`src/rtl/counter_pkg.sv`:
```
// counter_pkg: shared 7-segment constants and hex decode helper.
// Latency: n/a (constants and a pure function only).
// Backpressure: n/a.
// Contents: SEG_0..SEG_F active-high segment patterns (bit0=a .. bit6=g, bit7=dp left 0),
//           hex_to_seg() mapping a nibble to its pattern without the decimal point.
package counter_pkg;

  localparam logic [7:0] SEG_0 = 8'h3F;
  localparam logic [7:0] SEG_1 = 8'h06;
  localparam logic [7:0] SEG_2 = 8'h5B;
  localparam logic [7:0] SEG_3 = 8'h4F;
  localparam logic [7:0] SEG_4 = 8'h66;
  localparam logic [7:0] SEG_5 = 8'h6D;
  localparam logic [7:0] SEG_6 = 8'h7D;
  localparam logic [7:0] SEG_7 = 8'h07;
  localparam logic [7:0] SEG_8 = 8'h7F;
  localparam logic [7:0] SEG_9 = 8'h6F;
  localparam logic [7:0] SEG_A = 8'h77;
  localparam logic [7:0] SEG_B = 8'h7C;
  localparam logic [7:0] SEG_C = 8'h39;
  localparam logic [7:0] SEG_D = 8'h5E;
  localparam logic [7:0] SEG_E = 8'h79;
  localparam logic [7:0] SEG_F = 8'h71;

  function automatic logic [7:0] hex_to_seg(input logic [3:0] hex);
    logic [7:0] pat;
    case (hex)
      4'h0:    pat = SEG_0;
      4'h1:    pat = SEG_1;
      4'h2:    pat = SEG_2;
      4'h3:    pat = SEG_3;
      4'h4:    pat = SEG_4;
      4'h5:    pat = SEG_5;
      4'h6:    pat = SEG_6;
      4'h7:    pat = SEG_7;
      4'h8:    pat = SEG_8;
      4'h9:    pat = SEG_9;
      4'hA:    pat = SEG_A;
      4'hB:    pat = SEG_B;
      4'hC:    pat = SEG_C;
      4'hD:    pat = SEG_D;
      4'hE:    pat = SEG_E;
      default: pat = SEG_F;
    endcase
    return pat;
  endfunction

endpackage

```
`src/rtl/seg7_decoder.sv`:
```
// seg7_decoder: hex nibble to 7-segment pattern (segments a..g, active high).
// Latency: purely combinational, zero cycles.
// Backpressure: none.
// Ports: hex (in, 4) nibble to show; seg (out, 7) bit0=a .. bit6=g.
module seg7_decoder
  import counter_pkg::*;
(
  input  logic [3:0] hex,
  output logic [6:0] seg
);

  // The helper's bit 7 (decimal point) is always 0; only a..g leave this block.
  assign seg = 7'(hex_to_seg(hex));

endmodule

```
`src/rtl/updown_counter_7seg.sv`:
```
// updown_counter_7seg: prescaled up/down counter, wrap or saturate, tc pulse, hex display.
// Latency: count/tc update one edge after a load or step; at_limit/SEG follow count combinationally.
// Backpressure: none; enable gates the prescaler, load overrides stepping for that edge.
// Ports: clk_2, reset (async, active high), load/data_in, enable, up, sat_mode in;
//        count (registered), tc (registered pulse), at_limit (comb), SEG (dp = at_limit) out.
module updown_counter_7seg
  import counter_pkg::*;
#(
  parameter int NBITS     = 4,
  parameter int MAX_COUNT = 2**NBITS - 1,
  parameter int TICK_DIV  = 1
) (
  input  logic             clk_2,
  input  logic             reset,
  input  logic             load,
  input  logic [NBITS-1:0] data_in,
  input  logic             enable,
  input  logic             up,
  input  logic             sat_mode,
  output logic [NBITS-1:0] count,
  output logic             tc,
  output logic             at_limit,
  output logic [7:0]       SEG
);

  // Prescaler needs at least one bit even when every enabled cycle is a step.
  localparam int PW = (TICK_DIV > 1) ? $clog2(TICK_DIV) : 1;
  localparam logic [PW-1:0]  PS_LAST = PW'(TICK_DIV - 1);
  // Limits are held one bit wider so comparisons never rely on natural overflow.
  localparam logic [NBITS:0] MAX_EXT = (NBITS + 1)'(MAX_COUNT);

  logic [PW-1:0]  prescaler;
  logic [NBITS:0] count_ext;
  logic [NBITS:0] data_ext;
  logic [NBITS-1:0] load_val;
  logic [NBITS-1:0] step_val;
  logic           step_at_limit;
  logic           step_now;
  logic [6:0]     seg_abc;

  assign count_ext = {1'b0, count};
  assign data_ext  = {1'b0, data_in};
  assign step_now  = (prescaler == PS_LAST);

  // Out-of-range load values clamp to the top of the range.
  assign load_val = (data_ext > MAX_EXT) ? NBITS'(MAX_COUNT) : data_in;

  // Next count for a step edge; a blocked or wrapping step raises step_at_limit.
  always_comb begin
    step_val      = count;
    step_at_limit = 1'b0;
    if (up) begin
      if (count_ext < MAX_EXT) begin
        step_val = NBITS'(count_ext + 1'b1);
      end else begin
        step_at_limit = 1'b1;
        step_val      = sat_mode ? count : '0;
      end
    end else begin
      if (count_ext != '0) begin
        step_val = NBITS'(count_ext - 1'b1);
      end else begin
        step_at_limit = 1'b1;
        step_val      = sat_mode ? count : NBITS'(MAX_COUNT);
      end
    end
  end

  always_ff @(posedge clk_2 or posedge reset) begin
    if (reset) begin
      count     <= '0;
      tc        <= 1'b0;
      prescaler <= '0;
    end else if (load) begin
      count     <= load_val;
      tc        <= 1'b0;
      prescaler <= '0;
    end else if (enable) begin
      if (step_now) begin
        prescaler <= '0;
        count     <= step_val;
        tc        <= step_at_limit;
      end else begin
        prescaler <= prescaler + 1'b1;
        tc        <= 1'b0;
      end
    end else begin
      // Any gap in enable restarts the step period.
      prescaler <= '0;
      tc        <= 1'b0;
    end
  end

  assign at_limit = up ? (count_ext == MAX_EXT) : (count_ext == '0);

  seg7_decoder u_seg7_decoder (
    .hex (count[3:0]),
    .seg (seg_abc)
  );

  assign SEG = {at_limit, seg_abc};

endmodule

```
`config.mk`:
```
export PLATFORM = asap7
export DESIGN_NAME = updown_counter_7seg
export DESIGN_NICKNAME = d
export VERILOG_FILES = /design/src/rtl/counter_pkg.sv /design/src/rtl/seg7_decoder.sv /design/src/rtl/updown_counter_7seg.sv
export SDC_FILE = /design/constraint.sdc
export NUM_CORES = 1
export LEC_CHECK = 0
export BUFFER_PORTS_ARGS = -buffer_cell BUFx2_ASAP7_75t_R
export CAP_MARGIN = 20
export CORE_UTILIZATION = 48
export CORNER = BC
export CTS_BUF_LIST = BUFx4_ASAP7_75t_R BUFx8_ASAP7_75t_R
export DETAILED_ROUTE_END_ITERATION = 12
export PLACE_DENSITY = 0.77
export SETUP_SLACK_MARGIN = 5.0
export SYNTH_ARGS = -nofsm -noshare
export SYNTH_HDL_FRONTEND = slang
export SYNTH_SLANG_ARGS = --single-unit
```
`constraint.sdc`:
```
# times in ps, capacitances in fF
create_clock -name clk_2 -period 330 [get_ports clk_2]
set_clock_uncertainty 15 [all_clocks]
set_input_delay 16.5 -clock clk_2 [delete_from_list [all_inputs] [get_ports clk_2]]
set_output_delay 16.5 -clock clk_2 [all_outputs]
set_load 0.5 [all_outputs]
```
# ---- After elaboration in Yosys (flattened, before gate mapping)
# Memory sizes are Yosys's and may differ from the RTL's.
# Cells that the tools add are included.
# W data, S select, Z words.
dict set report totals {
  regBits 6
  word_cells 36
  mem_bits_ro 112
  inputBits 10
  memories 1
  output_inout_bits 14
}
dict set report classes {
  muxes 19
  n_reduce_logical 4
  n_addsub 3
  order_cmp 2
  eq_ne 4
}
# name words width rd rd_ports_with_merged_regs wr line_no
set mem_list {}
lappend mem_list {{(name not given)} 16 7 1 0 0 counter_pkg.sv:27} ;# case (hex)
# cell n
set op_table {}
lappend op_table {{$mux W4} 9}
lappend op_table {{$mux W1} 10}
lappend op_table {{$ne A4 B3 Y1 const B} 2}
lappend op_table {{$logic_not A5 Y1} 1}
lappend op_table {{$reduce_bool A5 Y1} 1}
lappend op_table {{$add A4 B1 Y4 const B} 1}
lappend op_table {{$eq A4 B4 Y1 const B} 1}
lappend op_table {{$gt A4 B4 Y1 const B} 1}
lappend op_table {{$lt A4 B4 Y1 const B} 1}
lappend op_table {{$reduce_and A4 Y1} 1}
lappend op_table {{$sub A4 B1 Y4 const B} 1}
lappend op_table {{$ne A2 B2 Y1 const B} 1}
lappend op_table {{$reduce_bool A2 Y1} 1}
lappend op_table {{$add A1 B1 Y1 const B} 1}

# ---- Depth between registers and ports, before layout
# Gate-level depths: netlist (run 1).
dict set report logic_depth {
  word_depth 6
  mapped_depth 6
  mapped_depth_nobuf 5
}

# ---- Modules after synthesis
# A second synthesis (run 1) with hierarchy kept.
dict set report unflattened {
  cells_unflattened 88
  area_unflattened_um2 9.914
}
# mod cells_each n_inst area_per_inst_um2 seq_area_each_um2
set modules_own_cells {}
lappend modules_own_cells {updown_counter_7seg 56 1 6.488 1.895}
lappend modules_own_cells {seg7_decoder 32 1 3.426 0.000}

# ---- Least setup slack after synthesis (run 1)
# No wires, ideal clock.
dict set report synth_path {
  path_type {reg2reg}
  from {register count[2]}
  to {register count[2]}
  setup_slack_ps 137.5
  period_less_slack_ps 192.5
  setup_time_ps 14.8
  t_required_ps 300.2
  n_path_buf 0
  arrival_ps 162.7
  stages_incl_launch_ff 6
  path_cell_list {DFFASRHQNx1 > OR2x2 > OR5x1 > AND2x2 > NAND2x1 > OA211x2}
}
dict set report synth_between {
  elab_chain_len 6
  word_cells_on_any_way 13
  classes_between {2 x add/sub; 1 x order compare; 2 x eq/ne; 6 x mux; 2 x reduce/logical}
}
# element line_no
set synth_rtl {}
lappend synth_rtl {{from (decl)} updown_counter_7seg.sv:20} ;# output logic [NBITS-1:0] count,
lappend synth_rtl {{from (signal assigned)} updown_counter_7seg.sv:75} ;# count <= load_val;
lappend synth_rtl {{from (signal assigned)} updown_counter_7seg.sv:81} ;# count <= step_val;
lappend synth_rtl {{$sub A4 B1 Y4, or another cell as far along} updown_counter_7seg.sv:61} ;# step_val = NBITS'(count_ext - 1'b1);
lappend synth_rtl {{$mux W4, on equally long branches} {updown_counter_7seg.sv:60, updown_counter_7seg.sv:53}}
lappend synth_rtl {{$mux W4} updown_counter_7seg.sv:52} ;# if (up) begin
lappend synth_rtl {{$mux W4} updown_counter_7seg.sv:79} ;# if (step_now) begin
lappend synth_rtl {{$mux W4} updown_counter_7seg.sv:78} ;# end else if (enable) begin
lappend synth_rtl {{$mux W4} updown_counter_7seg.sv:74} ;# end else if (load) begin
# Parallel ways exist; a longest one is shown, timed or not. The select of a mux whose other input is x is not followed.
# A chain may end at the register's enable or synchronous reset.

# ---- Worst setup path in the final report (run 1)
dict set report layout_path {
  from {register count[3]}
  to {output port SEG[0]}
}
dict set report layout_between {
  elab_chain_len 1
}
# element line_no
set layout_rtl {}
lappend layout_rtl {{$mem_v2 Z16 W7} n/a}
lappend layout_rtl {{to (decl)} updown_counter_7seg.sv:23} ;# output logic [7:0] SEG
# Every way passes these cells.

==> out/results.ini, run 1 <==
[critical_path]
cpMaxStageDelayCell = DFFASRHQNx1
cp-start-kind = register
worstRegToRegCells = 5
r2r_setup_slack_ps = 104
cpLargestDelayFamily = flip-flops
arrival_ps = 217
rr_endpoint = count[2]$_DFFE_PP0P_
cpPeakStageDelay_ps = 75
cp.buffers_inverters = 2
crit_chain = INVx2 > AND2x2 > OR3x1 > OA21x2 > OA21x2 > BUFx2
required_ps = 299
criticalPathCategory = register to primary output
r2r_start = count[2]$_DFFE_PP0P_
crit_top_cell = OA21x2
critPathMaxFanout = 13
end_kind = primary output

[power]
power_density_nw_per_um2 = 12200
vdd_drop_max_mv = 4.73
fin_total_pwr_mw = 0.157
p_leak_nw = 7.92

[cells_and_area]
nets = 129
area_growth_pct = 29.1
stdcell_count = 150
fin_area_um2 = 12.9
utilization = 0.664
drive_above_1_share = 0.585
num_antenna_cells = 0
fillers = 120

[global_routing]
grt.busiest_layer = M2
grt.total_usage = 0.0617
grt_pass1_vias = 827
use_m4 = 0.0248
overflow = 0
grt_pass1_wl_um = 349
grtUsagem2 = 0.142
grt_max_degree = 15
m3_usage = 0.118

[timing]
finalHoldViolCount = 0
setup_viol = 0
layout_min_cycle_time_ps = 249
fmax_mhz = 4020
whs_ps = 2.82
max_slew_margin = 0.685
drv_slew = 0
min_period_over_period = 0.754
setup_ws_ps = 81.1
worstMarginPinSlew_ps = 101
fin_tns_setup_ps = 0
rsz0062_at_grt = false

[logic_synthesis]
synth-seq-cells = 5
syn_area_per_cell_um2 = 0.117
yosysSeqAreaShare = 0.190
yosysUniqueCellTypes = 33
syn-cell-area_um2 = 9.96
ys.warnings.count = 1
syn_inst = 85

[drt]
num_vias = 910
drt-wirelength-per-cell_um = 1.39
drt-initial-drc-count = 47
firstDrtPassIters = 2
drtAntennaViolNets = 0
drt-total-wl_um = 208
vias_per_cell = 6.07
drc_errors = 0

[hold_path]
hold_depth = 3
worstHoldStart = load
hold_class = primary input to register
hold_end = count[1]$_DFFE_PP0P_

[floorplanning]
start_util = 0.514
core_um2 = 19.4
rows = 16
dieArea_um2 = 43.0
die_x_um = 6.55
die_h_um = 6.55
boundaryPins = 24

[placement]
dp_cells = 139
dp_slack_ps = 106
dpl.hpwl_um = 153
place.gp.congestion = 0.481
dpl_cell_area_um2 = 11.9
io_buffer_count = 23

[clock_tree]
htree_levels = 1
ctsResizeCount = 0
numCtsBuffers = 3
cts_buffer_depth = 2
cts_tree = done
path_clk_slew_ps = 8
cts_root_buf = BUFx4
clkLatencyLatePin_ps = 34
cts_sinks = 5

[run]
cap_violations = 0

[status]
status = completed

[cell type report]
type,instances,area [um^2],share of cell area
Sequential cell,5,1.90,0.147
Clock buffer,4,0.408,0.0317
Tap cell,32,0.933,0.0726
Inverter,12,0.583,0.0454
Timing Repair Buffer,30,2.19,0.170
Multi-Input combinational cell,62,6.63,0.516
Tie cell,5,0.219,0.0170
[layout by cell type, fill, tap and decap left out, types with 4 or more instances in the layout]
cell | Yosys | routed
INVx1 | 8 | 8
AND3x1 | 6 | 6
NAND2x1 | 5 | 5
AND2x2 | 8 | 8
BUFx2 | 1 | 30
AO21x1 | 4 | 4
AND4x2 | 4 | 4
OA21x2 | 5 | 5
INVx2 | 4 | 4
DFFASRHQNx1 | 5 | 5
BUFx4 | 0 | 4
TIEHIx1 | 1 | 5
[worst register-to-register path, stage delays in order, from the launching register on]
cell	delay [ps]
DFFASRHQNx1	79
OR2x2	33
OR5x1	38
AND2x2	20
NAND2x1	8
OA211x2	20
[Yosys cell counts]
| cell | count | area share |
|---|---|---|
| XOR2x2 | 1 | 0.016 |
| BUFx12f | 1 | 0.026 |
| TIEHIx1 | 1 | 0.0044 |
| OR3x4 | 1 | 0.013 |
| OR3x2 | 1 | 0.010 |
| AOI21x1 | 2 | 0.023 |
| OR5x1 | 2 | 0.023 |
| AND3x1 | 6 | 0.053 |
| INVx2 | 4 | 0.023 |
| OR3x1 | 3 | 0.026 |
| AO32x1 | 1 | 0.012 |
| DFFASRHQNx1 | 5 | 0.19 |
| OA21x2 | 5 | 0.051 |
| AO21x1 | 4 | 0.035 |
| XNOR2x1 | 2 | 0.035 |
| OR4x2 | 1 | 0.012 |
| MAJx2 | 1 | 0.013 |
| BUFx2 | 1 | 0.0073 |
| INVx1 | 8 | 0.035 |
| OA211x2 | 3 | 0.035 |
| AO221x1 | 1 | 0.015 |
| AND2x2 | 8 | 0.070 |
| AND4x2 | 4 | 0.047 |
| NOR2x2 | 1 | 0.015 |
| BUFx6f | 2 | 0.029 |
| NOR2x1 | 2 | 0.018 |
| NAND2x1 | 5 | 0.044 |
| AND3x2 | 1 | 0.010 |
| AOI22x1 | 3 | 0.044 |
| XNOR2x2 | 1 | 0.016 |
| OR2x2 | 1 | 0.0088 |
| AO21x2 | 2 | 0.020 |
| BUFx8 | 1 | 0.018 |
[metal layers]
layer / up-vias / wire [um]
M6: 0 / 0
M5: 0 / 8
M2: 477 / 77
M3: 68 / 103
M7: - / 0
M4: 12 / 19
M1: 353 / -
[worst max path at each step]
stage	start	depth (start not counted)	slack (ps)	to
final	count[3]$_DFFE_PP0P_	6	81	SEG[0]
after CTS	count[3]$_DFFE_PP0P_	6	84	SEG[0]
after floorplan	count[2]$_DFFE_PP0P_	5	138	count[2]$_DFFE_PP0P_
after global routing	count[2]$_DFFE_PP0P_	5	76	SEG[0]
after detailed placement	count[2]$_DFFE_PP0P_	5	106	count[2]$_DFFE_PP0P_
after global placement	count[2]$_DFFE_PP0P_	5	105	count[2]$_DFFE_PP0P_
[power breakdown]
group | leakage [nW] | total (mW) | internal (mW) | switching, mW
clock | 0.304 | 0.0385 | 0.0286 | 0.00988
sequential | 0.572 | 0.0372 | 0.0223 | 0.0149
combinational | 7.04 | 0.0811 | 0.0486 | 0.0325
total | 7.92 | 0.157 | 0.0995 | 0.0573
[state kept, by name (all words and copies together), names as in the netlist]
register and count:
count 4, tc 1
[what timing repair did]
action,4_1_cts,5_1_grt
hold buffers,7,0
endpoints found under the hold margin,8,0
setup buffers,0,0
[logic make-up after synthesis]
family	Yosys count	share of synthesized area
AO/OA/AOI/OAI	21	0.236
buffers and inverters	17	0.139
adder cells (fa/ha/maj)	1	0.0132
other	1	0.00439
flip-flops	5	0.190
AND/OR/NAND/NOR	36	0.350
XOR/XNOR	4	0.0673
(Power assumes the default switching activity.)
==> inputs of run 2 (changes only) <==
- PLACE_DENSITY: 0.77 -> 0.8
- clock period: 330 -> 215 ps (I/O delays scaled with it)
==> run 2 against run 1 <==
Register-to-register slack got worse by 84 ps. Final cell count rose by 13%. Global-route usage rose by 1.6 points. Critical endpoint unchanged. Via count rose by 13%. Largest power group unchanged. Utilization rose by 11 points. Worst setup slack got worse by 73 ps. Combinational power rose by 120%. Clock-buffer cell count fell by 1. Sequential share of layout area fell by 2.0 points.
==> out/results.ini, run 2 (same netlist as run 1, synthesis figures left out) <==
[timing]
min_period_over_period = 0.961
max_slew_margin = 0.857
rsz0062_at_grt = true
setup_ws_ps = 8.28
fmax_mhz = 4840
layout_min_cycle_time_ps = 207
drv_slew = 0
fin_tns_setup_ps = 0
setup_viol = 0
worstMarginPinSlew_ps = 45.9
finalHoldViolCount = 0

[global_routing]
grt.total_usage = 0.0772
grt_pass1_vias = 924
overflow = 0
grt_pass1_wl_um = 410
grt_max_degree = 12

[hold_path]
hold_class = primary input to register
hold_end = count[3]$_DFFE_PP0P_
worstHoldStart = data_in[3]
hold_depth = 3

[clock_tree]
clkLatencyLatePin_ps = 34
cts_buffer_depth = 2
cts_root_buf = BUFx4
cts_tree = done
numCtsBuffers = 3
cts_sinks = 5
htree_levels = 1
path_clk_slew_ps = 9

[power]
vdd_drop_max_mv = 5.99
fin_total_pwr_mw = 0.271
p_leak_nw = 9.65
power_density_nw_per_um2 = 18200

[critical_path]
crit_chain = BUFx6f > INVx5 > AND2x2 > OR3x1 > OA21x2 > OA21x2 > BUFx2
cpMaxStageDelayCell = DFFASRHQNx1
rr_endpoint = count[2]$_DFFE_PP0P_
criticalPathCategory = register to primary output
r2r_start = count[1]$_DFFE_PP0P_
end_kind = primary output
arrival_ps = 181
cpPeakStageDelay_ps = 42
r2r_setup_slack_ps = 20
worstRegToRegCells = 7
required_ps = 189
critPathMaxFanout = 7
crit_top_cell = OA21x2
cp-start-kind = register

[drt]
drtAntennaViolNets = 0
num_vias = 1031
drt-total-wl_um = 255
firstDrtPassIters = 2
drc_errors = 0
drt-wirelength-per-cell_um = 1.50
dr_wl_m4_um = 35
wl_m2_um = 83
wl_m3_um = 125
vias_per_cell = 6.06
drt-initial-drc-count = 32

[cells_and_area]
utilization = 0.771
nets = 149
final_cell_mix = BUFx2, INVx1, BUFx3, AND2x2
area_growth_pct = 49.9
num_antenna_cells = 0
fillers = 103
drive_above_1_share = 0.645
largestRegisters = count (4), tc (1)
final_common_cell = BUFx2
regMostFlops = count
largest_register_ff_count = 4

[floorplanning]
dieArea_um2 = 43.0
rows = 16
core_um2 = 19.4
boundaryPins = 24
start_util = 0.514
die_h_um = 6.55
die_x_um = 6.55

[placement]
place.gp.congestion = 0.488
io_buffer_count = 23
dpl.hpwl_um = 165
dp_slack_ps = 18.6

[status]
status = completed

[run]
cap_violations = 0

==> run 2: cell types whose count changed in the layout (fill, tap and decap cells not counted) <==
cell,previous run,this run
BUFx2,30,36
BUFx6f,0,6
BUFx4,4,3
AND2x4,0,1
BUFx3,0,8
INVx5,0,1
AND2x2,8,7
==> run 2: worst max-delay path by stage <==
stage,startpoint,end,cells after the start
final,count[1]$_DFFE_PP0P_,SEG[0],7
after floorplan,count[2]$_DFFE_PP0P_,count[2]$_DFFE_PP0P_,5
after CTS,count[2]$_DFFE_PP0P_,SEG[0],6
after global placement,count[1]$_DFFE_PP0P_,count[2]$_DFFE_PP0P_,5
after global routing,count[1]$_DFFE_PP0P_,SEG[0],7
after detailed placement,count[1]$_DFFE_PP0P_,count[2]$_DFFE_PP0P_,5
==> run 2: area by class of cell <==
cell class | count | area [um^2] | area share
Clock buffer | 3 | 0.306 | 0.0205
Multi-Input combinational cell | 62 | 6.69 | 0.448
Tie cell | 5 | 0.219 | 0.0146
Clock inverter | 1 | 0.0583 | 0.00391
Sequential cell | 5 | 1.90 | 0.127
Inverter | 12 | 0.627 | 0.0420
Tap cell | 32 | 0.933 | 0.0625
Timing Repair Buffer | 50 | 4.20 | 0.281
==> run 2: power by group <==
| group | internal, mW | switching (mW) | leakage [nW] |
|---|---|---|---|
| Combinational | 0.103 | 0.0784 | 8.82 |
| Clock | 0.0345 | 0.0173 | 0.261 |
| Sequential | 0.0341 | 0.00429 | 0.572 |
==> run 2: timing repair <==
action,CTS,global route
endpoints found under the setup margin,6,4
hold buffers,13,0
endpoints found under the hold margin,8,0
setup buffers,8,1
gates resized for setup,4,9
pin swaps,0,2
==> run 2: per-stage QoR <==
| step | hold WS, ps | cell area [um^2] | std cells |
|---|---|---|---|
| 2_1_floorplan | -6.46 | 10.1 | 89 |
| 3_3_place_gp | 4.81 | 12.4 | 144 |
| 3_5_place_dp | 4.83 | 12.4 | 144 |
| 4_1_cts | 1.38 | 14.6 | 169 |
| 5_1_grt | 1.34 | 14.9 | 170 |
| 6_report | 1.59 | 14.9 | 170 |
==> run 2: layer usage <==
layer  track usage  part of all wire
M3           0.143              0.49
M2           0.167              0.33
M5          0.0355             0.043
M4          0.0337              0.14
M6               0                 0
M7               0                 0
==> run 2: worst max-delay path: cells and delay by family (launching register included) <==
kind            cells  cell delay (ps)
compound gates      2               29
flops               1               42
simple gates        2               35
buf+inv             3               38
==> inputs of run 3 (changes only) <==
- PLACE_DENSITY: 0.8 -> 0.79
==> run 3 against run 2 <==
Critical path depth down 1. Largest cell class unchanged. Sequential share of layout area down 0.16 points. Combinational power rose by 2%. Largest power group unchanged.
==> out/results.ini, run 3 (same netlist as run 1, synthesis figures left out) <==
[status]
status = completed

[global_routing]
grt_pass1_vias = 959
grt_max_degree = 11
overflow = 0
grt_pass1_wl_um = 401
grt.total_usage = 0.0746

[drt]
drt-initial-drc-count = 28
vias_per_cell = 6.16
drt-wirelength-per-cell_um = 1.53
dr_wl_m4_um = 41
drtAntennaViolNets = 0
num_vias = 1065
wl_m3_um = 133
drt-total-wl_um = 265
highest_layer = M5
firstDrtPassIters = 4
drc_errors = 0
wl_m2_um = 78

[clock_tree]
cts_buffer_depth = 2
path_clk_slew_ps = 8
cts_root_buf = BUFx4
numCtsBuffers = 3
cts_sinks = 5
htree_levels = 1
cts_tree = done
clkLatencyLatePin_ps = 34

[critical_path]
arrival_ps = 182
crit_chain = BUFx6f > BUFx3 > NOR2x2 > AND3x2 > AO21x2 > BUFx2
cpPeakStageDelay_ps = 48
required_ps = 189
cpMaxStageDelayCell = DFFASRHQNx1
criticalPathCategory = register to primary output
cp-start-kind = register
end_kind = primary output
critPathMaxFanout = 5

[floorplanning]
dieArea_um2 = 43.0
start_util = 0.514
core_um2 = 19.4
die_x_um = 6.55
rows = 16
die_h_um = 6.55
boundaryPins = 24

[timing]
fin_tns_setup_ps = 0
drv_slew = 0
fmax_mhz = 4810
layout_min_cycle_time_ps = 208
worstMarginPinSlew_ps = 47.0
finalHoldViolCount = 0
whs_ps = 2.34
min_period_over_period = 0.967
rsz0062_at_grt = true
max_slew_margin = 0.853
setup_viol = 0
setup_ws_ps = 6.99

[hold_path]
hold_class = primary input to register

[cells_and_area]
utilization = 0.781
largest_register_ff_count = 4
num_antenna_cells = 0
largestRegisters = count (4), tc (1)
final_cell_mix = BUFx2, BUFx3, INVx1, AND2x2, AND3x1
final_common_cell = BUFx2
regMostFlops = count
drive_above_1_share = 0.652
area_growth_pct = 51.8
nets = 152

[run]
cap_violations = 0

[power]
power_density_nw_per_um2 = 18700
vdd_drop_max_mv = 6.47
p_leak_nw = 9.74

[placement]
dpl.hpwl_um = 171
dp_slack_ps = 18.2
io_buffer_count = 23
place.gp.congestion = 0.507

## run 3: metrics by stage
stage	std cells	total power, mW	instance area [um^2]
5_1_grt	173	0.291	15.1
2_1_floorplan	89	0.159	10.1
3_5_place_dp	144	0.189	12.4
4_1_cts	165	0.265	14.3
6_report	173	0.282	15.1
3_3_place_gp	144	0.187	12.4
## run 3: critical path: cells and delay by family, from the launching register on
kind,cells,cell delay (ps)
AND/OR/NAND/NOR,2,33
AO/OA/AOI/OAI,1,19
buffers and inverters,3,47
flip-flops,1,48
## run 3: final cells by class
class	count	area [um^2]
multi-input cells	62	6.69
repair buffers	53	4.37
fillers	104	4.24
flip-flops and latches	5	1.90
well taps	32	0.933
inverters	12	0.598
clock buffers	4	0.408
tie cells	5	0.219
## run 3: repair_timing
item / CTS / global route
hold endpoints to repair: 8 / 0
endpoints found under the setup margin: 6 / 3
gates resized for setup: 3 / 3
cloned: 0 / 1
hold buffers: 12 / 0
setup buffers: 5 / 7
## run 3: where the power goes
group / switching, mW / internal [mW] / total (mW)
Combinational: 0.0794 / 0.105 / 0.185
Clock: 0.0145 / 0.0439 / 0.0584
Sequential: 0.00472 / 0.0341 / 0.0389
Total: 0.0986 / 0.183 / 0.282
## run 3: final timing paths
kind	from	endpoint	slack (ps)	cells past startpoint
min	load	tc$_DFF_PP0_	2	3
min reg2reg	count[0]$_DFFE_PP0P_	count[0]$_DFFE_PP0P_	60	3
max	count[0]$_DFFE_PP0P_	at_limit	7	6
max reg2reg	count[0]$_DFFE_PP0P_	count[2]$_DFFE_PP0P_	15	6
min in group asynchronous	reset	count[2]$_DFFE_PP0P_	9	6
max in group asynchronous	reset	count[0]$_DFFE_PP0P_	164	6
## run 3: metal layers
| metal | vias up | GRT usage |
|---|---|---|
| M7 | - | 0 |
| M6 | 0 | 0 |
| M5 | 0 | 0.0284 |
| M4 | 21 | 0.0376 |
| M3 | 104 | 0.149 |
| M2 | 541 | 0.149 |
| M1 | 399 | - |
